This design was run with a modified .lib file in place of the original IHP SG13G2 PDK's. Gate delays, capacitances and power were changed (see the excerpt below), so these are not the results of the original IHP SG13G2. The PDK's .lef, .gds and wire RC files are unchanged.

$ cat src/rtl/voq_req_gen.sv
// VOQ bookkeeping in front of the iSLIP arbiter.
// Keeps per-(input, output) packet counts, issues request matrices and retires grants.
module voq_req_gen #(
  parameter int PORT_NUM  = 4,
  parameter int PORT_L2   = $clog2(PORT_NUM),
  parameter int CNT_WIDTH = 6
) (
  input  logic                           clk,
  input  logic                           rst,
  input  logic [PORT_NUM-1:0]            enq_valid,
  input  logic [PORT_NUM*PORT_L2-1:0]    enq_dest,
  output logic [PORT_NUM-1:0]            enq_ready,
  input  logic [PORT_NUM-1:0]            out_rdy,
  output logic                           req_valid,
  input  logic                           req_ready,
  output logic [PORT_NUM*PORT_NUM-1:0]   req_vect,
  input  logic                           gnt_valid,
  output logic                           gnt_ready,
  input  logic [PORT_NUM*PORT_NUM-1:0]   gnt_vect,
  output logic                           gnt_err
);

  localparam int NN = PORT_NUM * PORT_NUM;
  localparam logic [CNT_WIDTH-1:0] CNT_MAX = '1;

  typedef enum logic [3:0] {
    IDLE = 4'b0001,
    REQ  = 4'b0010,
    WAIT = 4'b0100,
    UPDT = 4'b1000
  } state_t;

  state_t state_reg, state_next;

  logic [CNT_WIDTH-1:0] cnt_reg [NN];
  logic [NN-1:0]        cnt_full;
  logic [NN-1:0]        lreq;
  logic [NN-1:0]        inc;
  logic [NN-1:0]        dec;
  logic [NN-1:0]        req_vect_reg, req_vect_next;
  logic [NN-1:0]        gnt_reg, gnt_next;
  logic [NN-1:0]        gnt_tr;
  logic [PORT_NUM-1:0]  row_multi;
  logic [PORT_NUM-1:0]  col_multi;
  logic                 gnt_bad;
  logic                 gnt_err_reg;

  genvar gi, gj;
  generate
    for (gi = 0; gi < PORT_NUM; gi++) begin : g_in
      logic [PORT_L2-1:0]  dest;
      logic [PORT_NUM-1:0] row_full;
      logic [PORT_NUM-1:0] row_gnt;
      logic [PORT_NUM-1:0] col_gnt;

      assign dest      = enq_dest[gi*PORT_L2 +: PORT_L2];
      assign row_full  = cnt_full[gi*PORT_NUM +: PORT_NUM];
      assign enq_ready[gi] = !rst && !row_full[dest];

      // x & (x-1) is nonzero exactly when x has two or more bits set
      assign row_gnt       = gnt_reg[gi*PORT_NUM +: PORT_NUM];
      assign row_multi[gi] = (row_gnt & (row_gnt - 1'b1)) != '0;
      assign col_gnt       = gnt_tr[gi*PORT_NUM +: PORT_NUM];
      assign col_multi[gi] = (col_gnt & (col_gnt - 1'b1)) != '0;

      for (gj = 0; gj < PORT_NUM; gj++) begin : g_out
        localparam int K = gi*PORT_NUM + gj;

        assign cnt_full[K]            = cnt_reg[K] == CNT_MAX;
        assign lreq[K]                = (cnt_reg[K] != '0) && out_rdy[gj];
        assign gnt_tr[gj*PORT_NUM+gi] = gnt_reg[K];
        assign inc[K] = enq_valid[gi] && enq_ready[gi] && (dest == PORT_L2'(gj));
        // only snapshot bits retire, so a decrement never sees a zero count
        assign dec[K] = (state_reg == UPDT) && gnt_reg[K] && req_vect_reg[K];

        always_ff @(posedge clk) begin
          if (rst) begin
            cnt_reg[K] <= '0;
          end else if (inc[K] && !dec[K]) begin
            cnt_reg[K] <= cnt_reg[K] + 1'b1;
          end else if (dec[K] && !inc[K]) begin
            cnt_reg[K] <= cnt_reg[K] - 1'b1;
          end
        end
      end
    end
  endgenerate

  assign gnt_bad = (|(gnt_reg & ~req_vect_reg)) || (|row_multi) || (|col_multi);

  always_ff @(posedge clk) begin
    if (rst) begin
      state_reg    <= IDLE;
      req_vect_reg <= '0;
      gnt_reg      <= '0;
      gnt_err_reg  <= 1'b0;
    end else begin
      state_reg    <= state_next;
      req_vect_reg <= req_vect_next;
      gnt_reg      <= gnt_next;
      if (state_reg == UPDT && gnt_bad) begin
        gnt_err_reg <= 1'b1;
      end
    end
  end

  always_comb begin
    state_next    = state_reg;
    req_vect_next = req_vect_reg;
    gnt_next      = gnt_reg;
    req_valid     = 1'b0;
    gnt_ready     = 1'b0;
    unique case (state_reg)
      IDLE: begin
        // out_rdy only matters here; the snapshot is frozen until UPDT ends
        if (|lreq) begin
          req_vect_next = lreq;
          state_next    = REQ;
        end
      end
      REQ: begin
        req_valid = 1'b1;
        if (req_ready) begin
          state_next = WAIT;
        end
      end
      WAIT: begin
        gnt_ready = 1'b1;
        if (gnt_valid) begin
          gnt_next   = gnt_vect;
          state_next = UPDT;
        end
      end
      UPDT: begin
        req_vect_next = '0;
        gnt_next      = '0;
        state_next    = IDLE;
      end
      default: begin
        req_vect_next = '0;
        gnt_next      = '0;
        state_next    = IDLE;
      end
    endcase
  end

  assign req_vect = req_vect_reg;
  assign gnt_err  = gnt_err_reg;

endmodule

$ cat config.mk
export PLATFORM = ihp-sg13g2
export DESIGN_NAME = voq_req_gen
export DESIGN_NICKNAME = d
export VERILOG_FILES = /design/src/rtl/voq_req_gen.sv
export SDC_FILE = /design/constraint.sdc
export NUM_CORES = 1
export LEC_CHECK = 0
export BUFFER_PORTS_ARGS = -buffer_cell sg13g2_buf_2
export CAP_MARGIN = 10
export CORE_UTILIZATION = 39
export CTS_CLUSTER_SIZE = 4
export DETAILED_ROUTE_END_ITERATION = 7
export LIB_FILES = /design/modified/sg13g2_stdcell_typ_1p20V_25C.lib
export PLACE_DENSITY_LB_ADDON = 0.12
export SLEW_MARGIN = 20
export SYNTH_ARGS = -nofsm -noshare
export SYNTH_HDL_FRONTEND = slang
export SYNTH_SLANG_ARGS = --single-unit
$ cat constraint.sdc
create_clock -name clk -period 2.5 [get_ports clk]
set_clock_uncertainty 0.05 [all_clocks]
set_input_delay 0.125 -clock clk [delete_from_list [all_inputs] [get_ports clk]]
set_output_delay 0.125 -clock clk [all_outputs]
set_load 0.01 [all_outputs]
$ cat ihp-sg13g2_excerpts/config.mk
# Some lines of ihp-sg13g2/config.mk
# The design's config.mk overrides what is set with ?=.
export DONT_USE_CELLS += \
sg13g2_lgcp_1 \
sg13g2_sighold \
sg13g2_slgcp_1 \
sg13g2_dfrbp_2
export IO_PLACER_V ?= Metal2
export IO_PLACER_H ?= Metal3
export CORE_MARGIN ?= 17.5
export PLACE_DENSITY ?= 0.65
export MIN_ROUTING_LAYER    ?= Metal2
export MAX_ROUTING_LAYER    ?= Metal5
$ cat ihp-sg13g2_excerpts/tech.lef
# Some lines of ihp-sg13g2/lef/sg13g2_tech.lef
LAYER Metal1
  TYPE ROUTING ;
  DIRECTION HORIZONTAL ;
  PITCH 0.42 ;
  WIDTH 0.16 ;
END Metal1
LAYER Metal2
  TYPE ROUTING ;
  DIRECTION VERTICAL ;
  PITCH 0.48 ;
  WIDTH 0.20 ;
END Metal2
LAYER Metal3
  TYPE ROUTING ;
  DIRECTION HORIZONTAL ;
  PITCH 0.42 ;
  WIDTH 0.20 ;
END Metal3
LAYER Metal4
  TYPE ROUTING ;
  DIRECTION VERTICAL ;
  PITCH 0.48 ;
  WIDTH 0.20 ;
END Metal4
LAYER Metal5
  TYPE ROUTING ;
  DIRECTION HORIZONTAL ;
  PITCH 0.42 ;
  WIDTH 0.20 ;
END Metal5
# Some lines of ihp-sg13g2/lef/sg13g2_stdcell.lef
SITE CoreSite
  CLASS CORE ;
  SIZE 0.48 BY 3.78 ;
END CoreSite
$ cat ihp-sg13g2_excerpts/setRC.tcl
# Some lines of ihp-sg13g2/setRC.tcl
# kohm/um and pF/um, for estimates until the routed wires are extracted.
set_layer_rc -layer Metal2 -resistance 2.53519E-03 -capacitance 1.69121E-04
set_layer_rc -layer Metal3 -resistance 1.54329E-03 -capacitance 1.82832E-04
set_layer_rc -layer Metal4 -resistance 6.31424E-04 -capacitance 1.66454E-04
set_layer_rc -layer Metal5 -resistance 6.84051E-04 -capacitance 8.57431E-05
set_wire_rc -signal -resistance 2.07259E-03 -capacitance 1.73072E-04
set_wire_rc -clock -resistance 2.48603E-03 -capacitance 1.44812E-04
$ cat ihp-sg13g2_excerpts/modified/cells.lib
/* Modified .lib (not the original IHP SG13G2 values) */
/* Excerpt of the modified library that the flow read. It holds, for a selection of cell families,
   the type with the most total area after synthesis of the first run. It also covers part of the
   worst setup path after synthesis of the first run. Some of that path's arcs have their delay
   table, with only the index points near the path's slews and loads. Of an arc's conditions, only
   those that set its delay on the path are kept. Further tables are examples, with their first few
   index points only. Other cells, attributes and tables are omitted. */
/* /design/modified/sg13g2_stdcell_typ_1p20V_25C.lib (modified) */
library (sg13g2_stdcell_typ_1p20V_25C) {
  delay_model : table_lookup;
  capacitive_load_unit (1,pf);
  leakage_power_unit : "1pW";
  time_unit : "1ns";
  voltage_unit : "1V";
  input_threshold_pct_fall : 50;
  input_threshold_pct_rise : 50;
  nom_voltage : 1.2;
  output_threshold_pct_fall : 50;
  output_threshold_pct_rise : 50;
  slew_lower_threshold_pct_fall : 20;
  slew_lower_threshold_pct_rise : 20;
  slew_upper_threshold_pct_fall : 80;
  slew_upper_threshold_pct_rise : 80;
  power_lut_template (POWER_7x7ds1) {
    variable_1 : input_transition_time;
    variable_2 : total_output_net_capacitance;
  }
  lu_table_template (TIMING_DELAY_7x7ds1) {
    variable_1 : input_net_transition;
    variable_2 : total_output_net_capacitance;
  }
  power_lut_template (passive_POWER_7x1ds1) {
    variable_1 : input_transition_time;
  }
  cell (sg13g2_a21oi_1) {
    area : 9.072;
    cell_leakage_power : 89.2921;
    pin (Y) {
      direction : "output";
      function : "!((A1*A2)+B1)";
      internal_power () {
        related_pin : "B1";
        rise_power (POWER_7x7ds1) {
          index_1 ("0.0186, 0.0966, 0.174");
          index_2 ("0.001, 0.0234, 0.039");
          values ( \
            "0.00205045, 0.00245955, 0.00242181", \
            "0.0019961, 0.00223201, 0.00227592", \
            "0.0021369, 0.00216202, 0.00221642" \
          );
        }
      }
    }
    pin (A1) {
      direction : "input";
      capacitance : 0.00280295;
    }
    pin (A2) {
      direction : "input";
      capacitance : 0.00283603;
    }
    pin (B1) {
      direction : "input";
      capacitance : 0.00267681;
    }
  }
  cell (sg13g2_a221oi_1) {
    area : 14.5152;
    pin (Y) {
      direction : "output";
      function : "!((A1*A2)+(B1*B2)+C1)";
      timing () {
        related_pin : "C1";
        timing_sense : negative_unate;
        timing_type : combinational;
        when : "(A1 * !A2 * !B1 * !B2)";
        cell_fall (TIMING_DELAY_7x7ds1) {
          index_1 ("0.174, 0.3294, 0.6408");
          index_2 ("0.001, 0.0234, 0.039");
          values ( \
            "0.120039, 0.297555, 0.379989", \
            "0.15346, 0.397067, 0.502086", \
            "0.196678, 0.542096, 0.685367" \
          );
        }
      }
    }
    pin (A1) {
      direction : "input";
      capacitance : 0.00275889;
    }
    pin (A2) {
      direction : "input";
      capacitance : 0.0027923;
    }
    pin (B1) {
      direction : "input";
      capacitance : 0.00271981;
    }
    pin (B2) {
      direction : "input";
      capacitance : 0.00280915;
    }
    pin (C1) {
      direction : "input";
      capacitance : 0.00265599;
    }
  }
  cell (sg13g2_and2_1) {
    area : 9.072;
    cell_leakage_power : 96.327;
    pin (X) {
      direction : "output";
      function : "(A*B)";
    }
    pin (A) {
      direction : "input";
      capacitance : 0.00211032;
    }
    pin (B) {
      direction : "input";
      capacitance : 0.00210498;
    }
  }
  cell (sg13g2_and4_1) {
    area : 14.5152;
    pin (X) {
      direction : "output";
      function : "(A*B*C*D)";
      timing () {
        related_pin : "D";
        timing_sense : positive_unate;
        timing_type : combinational;
        cell_rise (TIMING_DELAY_7x7ds1) {
          index_1 ("0.0186, 0.0966");
          index_2 ("0.001, 0.0234");
          values ( \
            "0.245817, 0.391626", \
            "0.295009, 0.441492" \
          );
        }
      }
    }
    pin (A) {
      direction : "input";
      capacitance : 0.00196691;
    }
    pin (B) {
      direction : "input";
      capacitance : 0.00207151;
    }
    pin (C) {
      direction : "input";
      capacitance : 0.00206769;
    }
    pin (D) {
      direction : "input";
      capacitance : 0.00207429;
    }
  }
  cell (sg13g2_buf_1) {
    area : 7.2576;
    cell_leakage_power : 104.801;
    pin (X) {
      direction : "output";
      function : "A";
      internal_power () {
        related_pin : "A";
        rise_power (POWER_7x7ds1) {
          index_1 ("0.0186, 0.0966, 0.174");
          index_2 ("0.001, 0.0234");
          values ( \
            "0.00451439, 0.00483829", \
            "0.00430001, 0.0045655", \
            "0.00433002, 0.00452478" \
          );
        }
      }
    }
    pin (A) {
      direction : "input";
      capacitance : 0.00174281;
    }
  }
  cell (sg13g2_buf_8) {
    area : 23.5872;
    pin (X) {
      direction : "output";
      function : "A";
      timing () {
        related_pin : "A";
        timing_sense : positive_unate;
        timing_type : combinational;
        cell_rise (TIMING_DELAY_7x7ds1) {
          index_1 ("0.0186, 0.0966, 0.174");
          index_2 ("0.001, 0.1872");
          values ( \
            "0.06034, 0.139008", \
            "0.101173, 0.181111", \
            "0.127738, 0.209796" \
          );
        }
      }
    }
    pin (A) {
      direction : "input";
      capacitance : 0.00659565;
    }
  }
  cell (sg13g2_dfrbpq_1) {
    area : 48.9888;
    cell_leakage_power : 336.941;
    pin (Q) {
      direction : "output";
      function : "IQ";
      timing () {
        related_pin : "CLK";
        timing_sense : non_unate;
        timing_type : rising_edge;
        cell_rise (TIMING_DELAY_7x7ds1) {
          index_1 ("0.0186, 0.0966, 0.174");
          index_2 ("0.001, 0.0234, 0.039");
          values ( \
            "0.271983, 0.385507, 0.460877", \
            "0.337356, 0.451881, 0.527453", \
            "0.38202, 0.496335, 0.571888" \
          );
        }
      }
    }
    pin (CLK) {
      direction : "input";
      capacitance : 0.00221574;
      internal_power () {
        rise_power (passive_POWER_7x1ds1) {
          index_1 ("0.0186, 0.0966");
          values ( \
            "0.0112677, 0.0108737" \
          );
        }
      }
    }
    pin (D) {
      direction : "input";
      capacitance : 0.0011357;
    }
    pin (RESET_B) {
      direction : "input";
      capacitance : 0.00406933;
    }
    ff (IQ,IQN) {
      clear : "RESET_B'";
      clocked_on : "CLK";
      next_state : "D";
    }
  }
  cell (sg13g2_inv_1) {
    area : 5.4432;
    cell_leakage_power : 38.432;
    pin (Y) {
      direction : "output";
      function : "!(A)";
      timing () {
        related_pin : "A";
        timing_sense : negative_unate;
        timing_type : combinational;
        cell_rise (TIMING_DELAY_7x7ds1) {
          index_1 ("0.0186, 0.0966, 0.174");
          index_2 ("0.001, 0.0234, 0.039");
          values ( \
            "0.0409238, 0.168945, 0.254993", \
            "0.0792685, 0.253484, 0.342961", \
            "0.098424, 0.32045, 0.420362" \
          );
        }
      }
    }
    pin (A) {
      direction : "input";
      capacitance : 0.00203589;
    }
  }
  cell (sg13g2_mux2_1) {
    area : 18.144;
    cell_leakage_power : 135.486;
    pin (X) {
      direction : "output";
      function : "(!S*A0)+(S*A1)";
      timing () {
        related_pin : "A0";
        timing_sense : positive_unate;
        timing_type : combinational;
        cell_rise (TIMING_DELAY_7x7ds1) {
          index_1 ("0.0186, 0.0966");
          index_2 ("0.001, 0.0234");
          values ( \
            "0.0902045, 0.170837", \
            "0.130753, 0.211765" \
          );
        }
      }
    }
    pin (A0) {
      direction : "input";
      capacitance : 0.0025303;
    }
    pin (A1) {
      direction : "input";
      capacitance : 0.002625;
    }
    pin (S) {
      direction : "input";
      capacitance : 0.00459578;
    }
  }
  cell (sg13g2_nand3_1) {
    area : 9.072;
    cell_leakage_power : 67.1323;
    pin (Y) {
      direction : "output";
      function : "!(A*B*C)";
    }
    pin (A) {
      direction : "input";
      capacitance : 0.00279338;
    }
    pin (B) {
      direction : "input";
      capacitance : 0.00291921;
    }
    pin (C) {
      direction : "input";
      capacitance : 0.00288979;
    }
  }
  cell (sg13g2_nand4_1) {
    area : 10.8864;
    pin (Y) {
      direction : "output";
      function : "!(A*B*C*D)";
      timing () {
        related_pin : "C";
        timing_sense : negative_unate;
        timing_type : combinational;
        cell_fall (TIMING_DELAY_7x7ds1) {
          index_1 ("0.0186, 0.0966");
          index_2 ("0.001, 0.0234");
          values ( \
            "0.128287, 0.416525", \
            "0.169841, 0.465105" \
          );
        }
      }
    }
    pin (A) {
      direction : "input";
      capacitance : 0.0027849;
    }
    pin (B) {
      direction : "input";
      capacitance : 0.00292003;
    }
    pin (C) {
      direction : "input";
      capacitance : 0.0029382;
    }
    pin (D) {
      direction : "input";
      capacitance : 0.00290936;
    }
  }
  cell (sg13g2_nor2_1) {
    area : 7.2576;
    cell_leakage_power : 43.9495;
    pin (Y) {
      direction : "output";
      function : "!(A+B)";
      timing () {
        related_pin : "A";
        timing_sense : negative_unate;
        timing_type : combinational;
        cell_rise (TIMING_DELAY_7x7ds1) {
          index_1 ("0.0186, 0.0966, 0.174");
          index_2 ("0.001, 0.0234");
          values ( \
            "0.0599855, 0.247271", \
            "0.0938232, 0.291777", \
            "0.112209, 0.33061" \
          );
        }
      }
    }
    pin (A) {
      direction : "input";
      capacitance : 0.00218929;
    }
    pin (B) {
      direction : "input";
      capacitance : 0.00210172;
    }
  }
  cell (sg13g2_o21ai_1) {
    area : 9.072;
    cell_leakage_power : 82.316;
    pin (Y) {
      direction : "output";
      function : "!((A1+A2)*B1)";
      timing () {
        related_pin : "A1";
        timing_sense : negative_unate;
        timing_type : combinational;
        cell_rise (TIMING_DELAY_7x7ds1) {
          index_1 ("0.0186, 0.0966");
          index_2 ("0.001, 0.0234, 0.039");
          values ( \
            "0.132346, 0.442781, 0.655348", \
            "0.18879, 0.506943, 0.720071" \
          );
        }
      }
    }
    pin (A1) {
      direction : "input";
      capacitance : 0.00249495;
    }
    pin (A2) {
      direction : "input";
      capacitance : 0.00247204;
    }
    pin (B1) {
      direction : "input";
      capacitance : 0.00237513;
    }
  }
  cell (sg13g2_or4_1) {
    area : 14.5152;
    cell_leakage_power : 58.3312;
    pin (X) {
      direction : "output";
      function : "(A+B+C+D)";
      timing () {
        related_pin : "A";
        timing_sense : positive_unate;
        timing_type : combinational;
        cell_rise (TIMING_DELAY_7x7ds1) {
          index_1 ("0.0186, 0.0966, 0.174");
          index_2 ("0.001, 0.0234");
          values ( \
            "0.074305, 0.15091", \
            "0.121693, 0.19813", \
            "0.154439, 0.232234" \
          );
        }
      }
    }
    pin (A) {
      direction : "input";
      capacitance : 0.00222555;
    }
    pin (B) {
      direction : "input";
      capacitance : 0.00214755;
    }
    pin (C) {
      direction : "input";
      capacitance : 0.00211938;
    }
    pin (D) {
      direction : "input";
      capacitance : 0.00204877;
    }
  }
  cell (sg13g2_tiehi) {
    area : 7.2576;
    cell_leakage_power : 27.2911;
    pin (L_HI) {
      direction : "output";
      function : "1";
    }
  }
  cell (sg13g2_xor2_1) {
    area : 14.5152;
    cell_leakage_power : 175.576;
    pin (X) {
      direction : "output";
      function : "(A^B)";
      timing () {
        related_pin : "A";
        timing_sense : non_unate;
        timing_type : combinational;
        cell_rise (TIMING_DELAY_7x7ds1) {
          index_1 ("0.0186, 0.0966, 0.174");
          index_2 ("0.001, 0.0234");
          values ( \
            "0.0763441, 0.247867", \
            "0.113541, 0.290897", \
            "0.136305, 0.327119" \
          );
        }
      }
    }
    pin (A) {
      direction : "input";
      capacitance : 0.00586018;
    }
    pin (B) {
      direction : "input";
      capacitance : 0.00523832;
    }
  }
}
# results with the modified .lib
Use of the excerpt's cells after synthesis of the first run.
Cells by type: dfrbpq_1 (count 133, area 6515.5 sq um); buf_1 (count 113, area 820.1 sq um); a21oi_1 (count 75, area 680.4 sq um); nor2_1 (count 90, area 653.2 sq um); mux2_1 (count 34, area 616.9 sq um); a221oi_1 (count 42, area 609.6 sq um); nand3_1 (count 67, area 607.8 sq um); o21ai_1 (count 64, area 580.6 sq um); nand4_1 (count 53, area 577.0 sq um); and2_1 (count 50, area 453.6 sq um); inv_1 (count 52, area 283.0 sq um); buf_8 (count 11, area 259.5 sq um); and4_1 (count 8, area 116.1 sq um); or4_1 (count 8, area 116.1 sq um); xor2_1 (count 8, area 116.1 sq um); tiehi (count 1, area 7.3 sq um); other types (23) (count 400, area 4119.1 sq um); total (count 1209, area 17132.0 sq um).

Cell delays on the worst setup path before layout of the first run. OpenSTA, ideal clock, no wires.

Path kind: register to register. Clock arrival at the launching flip-flop: 0.0000 ns.

Arcs: dfrbpq_1 (timing arc CLK->Q, edges rise->rise, input slew 0.0000 ns, fanout 1, load capacitance 0.0067 pF, arc delay 0.2852 ns, arrival at the output 0.2852 ns); buf_8 (timing arc A->X, edges rise->rise, input slew 0.0680 ns, fanout 6, load capacitance 0.0141 pF, arc delay 0.0918 ns, arrival at the output 0.3770 ns); and4_1 (timing arc D->X, edges rise->rise, input slew 0.0249 ns, fanout 1, load capacitance 0.0020 pF, arc delay 0.2566 ns, arrival at the output 0.6336 ns); buf_2 (timing arc A->X, edges rise->rise, input slew 0.0622 ns, fanout 4, load capacitance 0.0107 pF, arc delay 0.0993 ns, arrival at the output 0.7330 ns); nand4_1 (timing arc C->Y, edges rise->fall, input slew 0.0384 ns, fanout 4, load capacitance 0.0124 pF, arc delay 0.2868 ns, arrival at the output 1.0198 ns); and4_1 (timing arc C->X, edges fall->fall, input slew 0.2794 ns, fanout 1, load capacitance 0.0027 pF, arc delay 0.2988 ns, arrival at the output 1.3186 ns); buf_4 (timing arc A->X, edges fall->fall, input slew 0.0532 ns, fanout 4, load capacitance 0.0098 pF, arc delay 0.0920 ns, arrival at the output 1.4106 ns); a221oi_1 (timing arc A1->Y, edges fall->rise, input slew 0.0259 ns, fanout 3, load capacitance 0.0085 pF, arc delay 0.3314 ns, arrival at the output 1.7420 ns); a221oi_1 (timing arc C1->Y, edges rise->fall, input slew 0.3432 ns, fanout 1, load capacitance 0.0028 pF, arc delay 0.1752 ns, arrival at the output 1.9172 ns); a21oi_1 (timing arc A2->Y, edges fall->rise, input slew 0.1675 ns, fanout 1, load capacitance 0.0011 pF, arc delay 0.1872 ns, arrival at the output 2.1044 ns).

Data arrival time: 2.1044 ns. Data required time: 2.1900 ns. Slack: 0.0856 ns.

# results with the modified .lib
==> impl_summary.txt, run 1 <==
----------------------------------------------------
[Outcome]
  Outcome ... finished, violations left
  Violations in the final reports ... fanout limit, setup timing

[Cells and area]
  Synth-to-Final Area Change ... 22.3%
  Final-stage net count ... ~1600
  Fraction of final layout cells sized beyond drive strength 1 ... roughly 11%
  Filler instances ... roughly 2700
  Max reg flops ... 96
  Post-route cell area ... 0.0210 mm²
  Antenna diode count ... 0

[Power and ir drop]
  Net switching share of the total power ... approximately 20%
  Part of the power in combinational logic ... between 10 and 15%
  Largest voltage drop on the vdd net ... between 10000 and 15000 µV
  Leakage power figure ... between 0.7 and 0.8 µW
  Cell-internal power ... just under 5000 µW
  Net switching power figure ... ~1200 µW
  Proportion of power drawn by the clock network ... 36.8%
  Cell area power density ... roughly 290 mW/mm²
  Sequential cell fraction of total power ... between 50 and 60%

[Timing]
  Slew of the pin with the lowest slew margin ... around 0.44 ns
  Setup repair after global routing missed its margin ... yes
  Final period utilization ... 107%
  Pins over their fanout limit ... 1
  Crit path setup slack, layout ... -0.169 ns
  Final setup viols ... 16
  Worst slew margin relative to its limit ... around 83%
  Slew Limit Fails ... 0
  Tmin final ... about 2.7 ns
  F_max ... 375 MHz
  Minimum hold slack ... about 0.027 ns
  Number of hold-slack violations in the final timing report ... 0

[Synthesis]
  Post-synthesis average cell area ... around 14 µm²
  Largest cells by area after synthesis ... dfrbpq_1, buf_1, a21oi_1, nor2_1, mux2_1
  Seq/Total Area, Yosys ... a little under two fifths
  Most frequently used cell type in the post-synthesis netlist ... dfrbpq_1
  Netlist area before placement ... around 0.017 mm²
  Ranking of synthesized cells by instance count ... dfrbpq_1, buf_1, nor2_1
  Synth Register Bits ... 133
  Post-Syn Instances ... around 1200
  Yosys warns ... 1
  Top_reg_cell synth ... dfrbpq_1
  Leading area contributor after synthesis ... dfrbpq_1
  Top-area cell type share of the netlist area ... about two fifths
  Synth cell types ... 39

[Critical path]
  Worst setup path startpoint ... cnt_reg[1][27]
  Critical path fanouts, max ... 5
  Stage delay of the slowest cell on the critical path ... about 0.39 ns
  CP max stage cell ... o21ai_1
  Ordered list of cells on the worst path ... nor3_1 -> nand4_1 -> o21ai_1 -> nand4_1 -> o21ai_1 -> buf_2 -> buf_2 -> a21o_1
  Worst Path Required ... between 2 and 3 ns
  Data arrival time of the critical path ... between 2 and 3 ns
  FF-to-FF Start ... cnt_reg[1][27]
  Type of destination of the critical path ... register
  CP Class ... register to register
  Startpoint class of the critical path ... register

[Worst hold path]
  Hold_sp ... gnt_vect[10]
  Tightest Hold Check Type ... input port to register

[Route]
  Vias per Instance ... a little under 6
  Router iterations before antenna repair ... 6
  Average wire length per cell after detail routing ... around 24 µm
  DRC Markers ... 0
  Drt initial violations ... around 460
  WL final ... between 30 and 40 mm
  Detailed-routed wire length on Metal3 ... 16.7 mm
  Number of nets with antenna violations after detailed routing ... 0
  WL Metal2 ... about 20 mm
  Via Count ... 9295
  Routed wire length on Metal4 ... about 1.1 mm

[Clock tree]
  Root buffer cell ... buf_8
  Total number of H-tree levels ... 5
  Maximum buffer depth of the clock tree ... 3
  Reg clk slew, reported paths ... around 0.03 ns
  Clk sink count ... between 100 and 150
  Cts bufs inserted ... between 40 and 50
  CTS tree ... built
  Insertion delay to the later sink of the worst-skew pair ... around 0.37 ns

[Floorplanning]
  Top-level I/O count ... 59
  Number of standard-cell rows in the floorplan ... 55
  Number of well-tap cells placed ... 0
  Core region area ... 0.0435 mm²
  Starting utilization of the core area ... roughly two fifths
  Die Y ... roughly 240 µm
  Die outline area ... ~0.06 mm²
  Die X-Extent ... 245 µm

[Global routing]
  Via count of the first global-routing pass ... roughly 9200
  Number of antenna violations at the first check in global routing ... 0
  Global-route wire length before repair ... a little under 60 mm
  Global Route Usage Sum ... under 10%
  Total overflow reported by the global router ... 0
  Maximum number of pins on one net before global-route repair ... 17

[Placed design]
  IO Port Bufs ... 58
  Area post-placement ... 0.0189 mm²
  RePlAce Congestion ... 0.492
  HPWL Detailed ... between 30 and 40 mm

[Flow run]
  Max-cap violations ... 0

----------------------------------------------------
## power by group through the flow
stage	registers, µW	logic [µW]	clock network, µW
finish	3100	695	2210
global route	3110	786	2340
CTS	3100	686	2240
detailed placement	3120	667	0
global placement	3120	666	0
floorplan	3110	451	0
## area by class of cell
cell class / instances / area, µm² / share of cell area [%]
Multi-Input combinational cell: 861 / 8890 / 42.5
Clock inverter: 5 / 27.2 / 0.130
Tie cell: 133 / 965 / 4.61
Sequential cell: 133 / 6520 / 31.1
Inverter: 52 / 283 / 1.35
Clock buffer: 49 / 1500 / 7.18
Timing Repair Buffer: 349 / 2760 / 13.2
## worst paths after layout
kind,slack [ns],end,cells past startpoint
max,-0.17,req_vect[14],8
min,0.03,gnt_reg[10],3
max reg2reg,-0.17,req_vect[14],8
min reg2reg,0.54,cnt_reg[0][46],1
## critical path: cells and delay by family, from the launching register on
kind	cells	cell delay [ns]
compound gates	3	0.92
flops	1	0.34
buf+inv	2	0.29
simple gates	3	0.84
## routing by layer
layer	vias up	share of wire [%]	track usage, %
Metal1	4966	-	-
Metal2	4153	53	21.2
Metal3	171	44	13.6
Metal4	5	2.9	0.00731
Metal5	-	0.12	0
## repair_timing
action,in CTS,in global routing
setup endpoints to repair,24,62
pin swaps,11,51
gates resized for setup,6,30
cloned,0,0
setup buffers,7,35
hold buffers,4,0
hold endpoints to repair,4,0
## cell families after synthesis
family          synth area share [%]
flops                           38.0
compound gates                  16.2
mux                             3.94
xor+xnor                        1.02
simple gates                    30.2
other cells                   0.0424
buf+inv                         10.6
## through the flow
| stage | power [µW] | setup WS, ns | utilization, % | TNS (ns) | cells |
|---|---|---|---|---|---|
| after floorplan | 3560 | 0.0856 | - | 0 | 1341 |
| after global placement | 3790 | -0.197 | 43.4 | -2.65 | 1482 |
| after detailed placement | 3790 | -0.283 | 43.4 | -3.79 | 1482 |
| after CTS | 6020 | -0.184 | 47.3 | -2.57 | 1547 |
| after global routing | 6230 | -0.319 | 48.2 | -4.87 | 1582 |
| final | 6000 | -0.169 | 48.2 | -2.39 | 1582 |
## layout by cell type, fill, tap and decap left out, drive strengths merged, types with 7 or more instances in the layout
cell	instances
and4	9
nor2b	23
a221oi	42
dfrbpq	133
tiehi	133
and3	27
mux2	35
xor2	8
a21oi	83
o21ai	64
nor4	15
a21o	30
nor2	90
nand4	53
or4	9
and2	50
nor3	66
nand2	83
nand3b	7
buf	394
inv	57
a22oi	37
nand3	67
nand2b	46
No activity file was read; power rests on OpenSTA's default activity.
==> run 2: changes to the inputs <==
SETUP_SLACK_MARGIN = 0.02   (was not set)
# results with the modified .lib
==> run 2 against run 1 <==
Net effect: the run still ends with fanout limit, setup timing unresolved; flip-flop and latch count stayed put; utilization is 0.11 points higher; sequential power hardly changed; count of clock-buffer cells in the layout stayed put; cell area is 0.23% higher.
==> impl_summary.txt, run 2 (same netlist as run 1, synthesis figures left out) <==
----------------------------------------------------
[Timing]
  Pins over their fanout limit ... 1 (unchanged)
  Slew of the pin with the lowest slew margin ... 0.459 ns (was 0.436 ns)
  Final period utilization ... 107% (about the same)
  Slew Limit Fails ... 0 (unchanged)
  Number of hold-slack violations in the final timing report ... 0 (unchanged)
  F_max ... 373 MHz (was 375 MHz)
  Worst slew margin relative to its limit ... 81.7% (was 82.6%)
  Tmin final ... 2.68 ns (was 2.67 ns)
  Final setup viols ... 16 (unchanged)
  Post-route setup TNS ... -2.59 ns (was -2.39 ns)
  Setup repair after global routing missed its margin ... yes (unchanged)
  Crit path setup slack, layout ... -0.184 ns (was -0.169 ns)

[Cells and area]
  Post-route cell area ... 0.0210 mm² (about the same)
  Most common library cell in the layout ignoring fill and taps ... buf_1 (unchanged)
  Layout Utilization ... 48.3% (was 48.2%)
  Antenna diode count ... 0 (unchanged)
  Synth-to-Final Area Change ... 22.6% (was 22.3%)
  Fraction of final layout cells sized beyond drive strength 1 ... 11.5% (was 11.3%)
  Max reg flops ... 96 (unchanged)
  Final-stage net count ... 1618 (was 1615)
  Final Instance Count excl. Fillers ... 1585 (was 1582)
  Top library cells by usage in the layout, fill and taps aside ... buf_1, tiehi, dfrbpq_1 (unchanged)

[Critical path]
  FF-to-FF Start ... cnt_reg[0][46] (was cnt_reg[1][27])
  Capture instance of the worst register-to-register path ... req_vect[14] (unchanged)
  Worst Path Required ... 2.60 ns (about the same)
  CP Class ... register to register (unchanged)
  Type of destination of the critical path ... register (unchanged)
  Depth of the worst register-to-register path ... 8 (unchanged)
  Data arrival time of the critical path ... 2.78 ns (was 2.76 ns)
  Startpoint class of the critical path ... register (unchanged)
  Setup slack of the worst register-to-register path ... -0.18 ns (was -0.17 ns)
  Ordered list of cells on the worst path ... nor2_1 -> nand4_1 -> o21ai_1 -> nand4_1 -> o21ai_1 -> buf_2 -> buf_2 -> a21o_1 (was nor3_1 -> nand4_1 -> o21ai_1 -> nand4_1 -> o21ai_1 -> buf_2 -> buf_2 -> a21o_1)
  CP max stage cell ... o21ai_1 (unchanged)
  Stage delay of the slowest cell on the critical path ... 0.36 ns (was 0.39 ns)
  Critical path fanouts, max ... 5 (unchanged)

[Route]
  Via Count ... 9252 (was 9295)
  DRC Markers ... 0 (unchanged)
  WL Metal2 ... 20.8 mm (was 20.4 mm)
  Number of nets with antenna violations after detailed routing ... 0 (unchanged)
  Router iterations before antenna repair ... 5 (was 6)
  Average wire length per cell after detail routing ... 24.2 µm (about the same)
  WL final ... 38.4 mm (was 38.3 mm)
  Vias per Instance ... 5.84 (was 5.88)
  Routed wire length on Metal4 ... 859 µm (was 1.10 mm)
  Detailed-routed wire length on Metal3 ... 16.8 mm (was 16.7 mm)
  Drt initial violations ... 494 (was 461)

[Outcome]
  Outcome ... finished, violations left (unchanged)
  Violations in the final reports ... fanout limit, setup timing (unchanged)

[Floorplanning]
  Die Y ... 245 µm (unchanged)
  Core region area ... 0.0435 mm² (unchanged)
  Starting utilization of the core area ... 39.4% (unchanged)
  Die X-Extent ... 245 µm (unchanged)
  Number of standard-cell rows in the floorplan ... 55 (unchanged)
  Die outline area ... 0.0598 mm² (unchanged)
  Top-level I/O count ... 59 (unchanged)
  Number of well-tap cells placed ... 0 (unchanged)

[Global routing]
  Total overflow reported by the global router ... 0 (unchanged)
  Maximum number of pins on one net before global-route repair ... 17 (unchanged)
  Number of antenna violations at the first check in global routing ... 0 (unchanged)
  Global Route Usage Sum ... 8.51% (unchanged)
  Global-route wire length before repair ... 59.4 mm (unchanged)
  Via count of the first global-routing pass ... 9165 (unchanged)

[Clock tree]
  Total number of H-tree levels ... 5 (unchanged)
  CTS tree ... built (unchanged)
  Maximum buffer depth of the clock tree ... 3 (unchanged)
  Insertion delay to the later sink of the worst-skew pair ... 0.37 ns (about the same)
  Cts bufs inserted ... 49 (unchanged)
  Root buffer cell ... buf_8 (unchanged)
  Clk sink count ... 133 (unchanged)
  Reg clk slew, reported paths ... 0.03 ns (about the same)

[Power and ir drop]
  Cell area power density ... 286 mW/mm² (was 287 mW/mm²)
  Leakage power figure ... 0.785 µW (about the same)
  Largest voltage drop on the vdd net ... 8800 µV (was 10700 µV)

[Placed design]
  Number of instances in the placed design ... 1482 (unchanged)
  IO Port Bufs ... 58 (unchanged)
  Area post-placement ... 0.0189 mm² (unchanged)
  RePlAce Congestion ... 0.492 (unchanged)
  HPWL Detailed ... 30.6 mm (unchanged)

[Worst hold path]
  Cell depth of the worst hold path ... 3 (unchanged)
  Hold_sp ... gnt_vect[5] (was gnt_vect[10])
  Tightest Hold Check Type ... input port to register (unchanged)
  Hold path endpoint ... gnt_reg[5] (was gnt_reg[10])

[Flow run]
  Max-cap violations ... 0 (unchanged)

----------------------------------------------------
## run 2: timing repair
action                     4_1_cts  5_1_grt
resized for setup                6       37
setup buffers                    7       38
hold endpoints to repair         4        0
pin swaps                       11       56
hold buffers                     4        0
setup endpoints to repair       24       73
## run 2: layout make-up
cell class / count / area, µm²
Clock inverter: 5 / 27.2
Tie cell: 133 / 965
Fill cell: 2680 / 22500
Inverter: 52 / 283
Clock buffer: 49 / 1500
Multi-Input combinational cell: 861 / 8900
Timing Repair Buffer: 352 / 2790
Sequential cell: 133 / 6520
## run 2: critical path, delay by kind of cell (launching register included)
| kind | cells | cell delay [ns] |
|---|---|---|
| AND/OR/NAND/NOR | 3 | 0.89 |
| AO/OA/AOI/OAI | 3 | 0.89 |
| flip-flops | 1 | 0.35 |
| buffers and inverters | 2 | 0.29 |
## run 2: power breakdown
part	internal [µW]	total [µW]	switching (µW)
logic	248	700	452
clock network	1500	2210	708
registers	3060	3100	40.0
total	4810	6010	1200
## run 2: worst max-delay path by stage
stage,start,endpoint,slack (ns)
global placement,cnt_reg[1][6],req_vect[3],-0.20
detailed placement,cnt_reg[1][2],req_vect[15],-0.28
floorplan,cnt_reg[0][9],cnt_reg[0][3],0.09
finish,cnt_reg[0][46],req_vect[14],-0.18
CTS,cnt_reg[1][1],req_vect[14],-0.18
global route,cnt_reg[1][7],req_vect[14],-0.32
## run 2: per-stage QoR
step | total power [µW] | setup WS [ns] | hold WS, ns
global route | 6240 | -0.319 | 0.00111
floorplan | 3560 | 0.0856 | 0.247
CTS | 6020 | -0.184 | 0.00257
finish | 6010 | -0.184 | 0.0283
global placement | 3790 | -0.197 | 0.342
detailed placement | 3790 | -0.283 | 0.339
## run 2: layer usage
metal | global-route usage (%) | part of all wire [%] | vias up
Metal4 | 0.00731 | 2.2 | 2
Metal2 | 21.2 | 54 | 4135
Metal5 | 0 | 0.0052 | -
Metal3 | 13.6 | 44 | 144
Metal1 | - | - | 4971
==> run 3: changes to the inputs <==
BUFFER_PORTS_ARGS = -buffer_cell sg13g2_buf_1   (was -buffer_cell sg13g2_buf_2)
CAP_MARGIN = not set   (was 10)
SLEW_MARGIN = 5   (was 20)
# results with the modified .lib
==> run 3 against run 2 <==
Net effect: the flow still finishes with violations (fanout limit, setup timing); sequential share of layout area decreased by 0.14 points; critical path depth is 3 higher; wire length increased by 1.9%; fmax up 3.5%; worst hold slack worse by 0.012 ns; global-route usage rose by 0.23 points; via count is 1.8% higher; flip-flop and latch count stayed put; sequential power hardly changed; cell area grew 0.56%; largest power group unchanged.
==> impl_summary.txt, run 3 (same netlist as run 1, synthesis figures left out) <==
----------------------------------------------------
[Power and ir drop]
  Net switching power figure ... 1230 µW (was 1200 µW)
  Sequential cell fraction of total power ... 51.2% (was 51.6%)
  Part of the power in combinational logic ... 12.6% (was 11.7%)
  Net switching share of the total power ... 20.2% (was 20.0%)
  Cell area power density ... 287 mW/mm² (was 286 mW/mm²)
  Leakage power figure ... 0.780 µW (was 0.785 µW)
  Cell-internal power ... 4840 µW (was 4810 µW)
  Largest voltage drop on the vdd net ... 4040 µV (was 8800 µV)
  Proportion of power drawn by the clock network ... 36.3% (was 36.7%)

[Critical path]
  CP max stage cell ... dfrbpq_1 (was o21ai_1)
  Critical path fanouts, max ... 6 (was 5)
  Type of destination of the critical path ... register (unchanged)
  Ordered list of cells on the worst path ... buf_2 -> nor4_2 -> buf_1 -> nand4_1 -> o21ai_1 -> nand4_1 -> buf_2 -> o21ai_1 -> buf_2 -> buf_8 -> a21o_1 (was nor2_1 -> nand4_1 -> o21ai_1 -> nand4_1 -> o21ai_1 -> buf_2 -> buf_2 -> a21o_1)
  Stage delay of the slowest cell on the critical path ... 0.30 ns (was 0.36 ns)
  Worst Path Required ... 2.59 ns (was 2.60 ns)
  Data arrival time of the critical path ... 2.68 ns (was 2.78 ns)
  Startpoint class of the critical path ... register (unchanged)
  CP Class ... register to register (unchanged)
  Most frequent cell on the critical path ... buf_2

[Route]
  Router iterations before antenna repair ... 4 (was 5)
  Routed wire length on Metal4 ... 1.01 mm (was 859 µm)
  WL Metal2 ... 21.0 mm (was 20.8 mm)
  Detailed-routed wire length on Metal3 ... 17.1 mm (was 16.8 mm)
  Average wire length per cell after detail routing ... 24.4 µm (was 24.2 µm)
  Drt initial violations ... 512 (was 494)
  Highest layer used for signal routing ... Metal5 (unchanged)
  DRC Markers ... 0 (unchanged)
  WL final ... 39.2 mm (was 38.4 mm)
  Number of nets with antenna violations after detailed routing ... 0 (unchanged)
  Vias per Instance ... 5.88 (was 5.84)
  Via Count ... 9423 (was 9252)

[Cells and area]
  Final-stage net count ... 1635 (was 1618)
  Antenna diode count ... 0 (unchanged)
  Max reg flops ... 96 (unchanged)
  Top library cells by usage in the layout, fill and taps aside ... buf_1, tiehi, dfrbpq_1 (unchanged)
  Most common library cell in the layout ignoring fill and taps ... buf_1 (unchanged)
  Synth-to-Final Area Change ... 23.3% (was 22.6%)
  Fraction of final layout cells sized beyond drive strength 1 ... 9.05% (was 11.5%)
  Post-route cell area ... 0.0211 mm² (was 0.0210 mm²)

[Timing]
  Minimum hold slack ... 0.0159 ns (was 0.0283 ns)
  Tmin final ... 2.59 ns (was 2.68 ns)
  Slew of the pin with the lowest slew margin ... 0.400 ns (was 0.459 ns)
  Number of hold-slack violations in the final timing report ... 0 (unchanged)
  Worst slew margin relative to its limit ... 84.1% (was 81.7%)
  F_max ... 386 MHz (was 373 MHz)
  Crit path setup slack, layout ... -0.0928 ns (was -0.184 ns)
  Slew Limit Fails ... 0 (unchanged)
  Setup repair after global routing missed its margin ... yes (unchanged)
  Final setup viols ... 16 (unchanged)
  Post-route setup TNS ... -0.777 ns (was -2.59 ns)
  Pins over their fanout limit ... 1 (unchanged)
  Final period utilization ... 104% (was 107%)

[Floorplanning]
  Starting utilization of the core area ... 39.4% (unchanged)
  Die outline area ... 0.0598 mm² (unchanged)
  Core region area ... 0.0435 mm² (unchanged)
  Number of well-tap cells placed ... 0 (unchanged)
  Die Y ... 245 µm (unchanged)
  Top-level I/O count ... 59 (unchanged)
  Number of standard-cell rows in the floorplan ... 55 (unchanged)
  Die X-Extent ... 245 µm (unchanged)

[Worst hold path]
  Tightest Hold Check Type ... input port to register (unchanged)

[Placed design]
  Area post-placement ... 0.0188 mm² (was 0.0189 mm²)
  RePlAce Congestion ... 0.491 (was 0.492)
  HPWL Detailed ... 30.9 mm (was 30.6 mm)
  IO Port Bufs ... 58 (unchanged)

[Global routing]
  Via count of the first global-routing pass ... 9362 (was 9165)
  Number of antenna violations at the first check in global routing ... 0 (unchanged)
  Maximum number of pins on one net before global-route repair ... 17 (unchanged)
  Global Route Usage Sum ... 8.74% (was 8.51%)
  Total overflow reported by the global router ... 0 (unchanged)
  Global-route wire length before repair ... 60.5 mm (was 59.4 mm)

[Clock tree]
  CTS tree ... built (unchanged)
  Cts bufs inserted ... 49 (unchanged)
  Reg clk slew, reported paths ... 0.03 ns (about the same)
  Clk sink count ... 133 (unchanged)
  Total number of H-tree levels ... 5 (unchanged)
  Maximum buffer depth of the clock tree ... 3 (unchanged)
  Root buffer cell ... buf_8 (unchanged)
  Insertion delay to the later sink of the worst-skew pair ... 0.37 ns (about the same)

[Flow run]
  Max-cap violations ... 0 (unchanged)

[Outcome]
  Outcome ... finished, violations left (unchanged)
  Violations in the final reports ... fanout limit, setup timing (unchanged)

----------------------------------------------------
## run 3: worst paths after layout
check | depth (start not counted) | slack [ns] | endpoint | start
worst max-delay path | 11 | -0.09 | req_vect[5] | cnt_reg[1][45]
worst min register to register | 1 | 0.52 | cnt_reg[0][21] | cnt_reg[0][21]
worst min-delay path | 3 | 0.02 | gnt_reg[15] | gnt_vect[15]
worst max register to register | 11 | -0.09 | req_vect[5] | cnt_reg[1][45]
## run 3: timing repair
item / CTS / global route
gates resized for setup: 16 / 41
hold endpoints to repair: 5 / 0
pin swaps: 16 / 33
hold buffers: 5 / 0
setup buffers: 31 / 29
endpoints found under the setup margin: 21 / 66
## run 3: per-stage QoR
step                      setup slack, ns  power [µW]  std cells  utilization (%)
after floorplan                    0.0856        3560       1341                -
after global placement             -0.184        3780       1487             43.3
after detailed placement           -0.219        3790       1487             43.3
after CTS                         0.00986        6060       1577             47.7
after global routing               -0.287        6320       1602             48.5
final                             -0.0928        6060       1602             48.5
## run 3: area by class of cell
type                       count  area [µm²]
fill                        2675       22400
multi-input combinational    861        8920
sequential                   133        6530
timing repair buffer         369        2890
clock buffer                  49        1500
tie                          133         965
inverter                      52         283
clock inverter                 5        27.2
## run 3: routing by layer
layer   vias to the layer above  global-route usage, %
Metal2                     4249                   21.6
Metal1                     4998                      -
Metal5                        -                      0
Metal3                      174                   14.0
Metal4                        2                  0.153
## run 3: critical path, delay by kind of cell (launching register included)
| kind | cells | cell delay (ns) |
|---|---|---|
| compound gates | 3 | 0.69 |
| buf+inv | 5 | 0.66 |
| flops | 1 | 0.30 |
| simple gates | 3 | 0.68 |
## run 3: power groups by stage
stage | combinational (µW) | sequential, µW | clock, µW
floorplan | 451 | 3110 | 0
global placement | 659 | 3120 | 0
detailed placement | 664 | 3120 | 0
CTS | 730 | 3100 | 2240
global route | 861 | 3110 | 2350
finish | 762 | 3100 | 2200
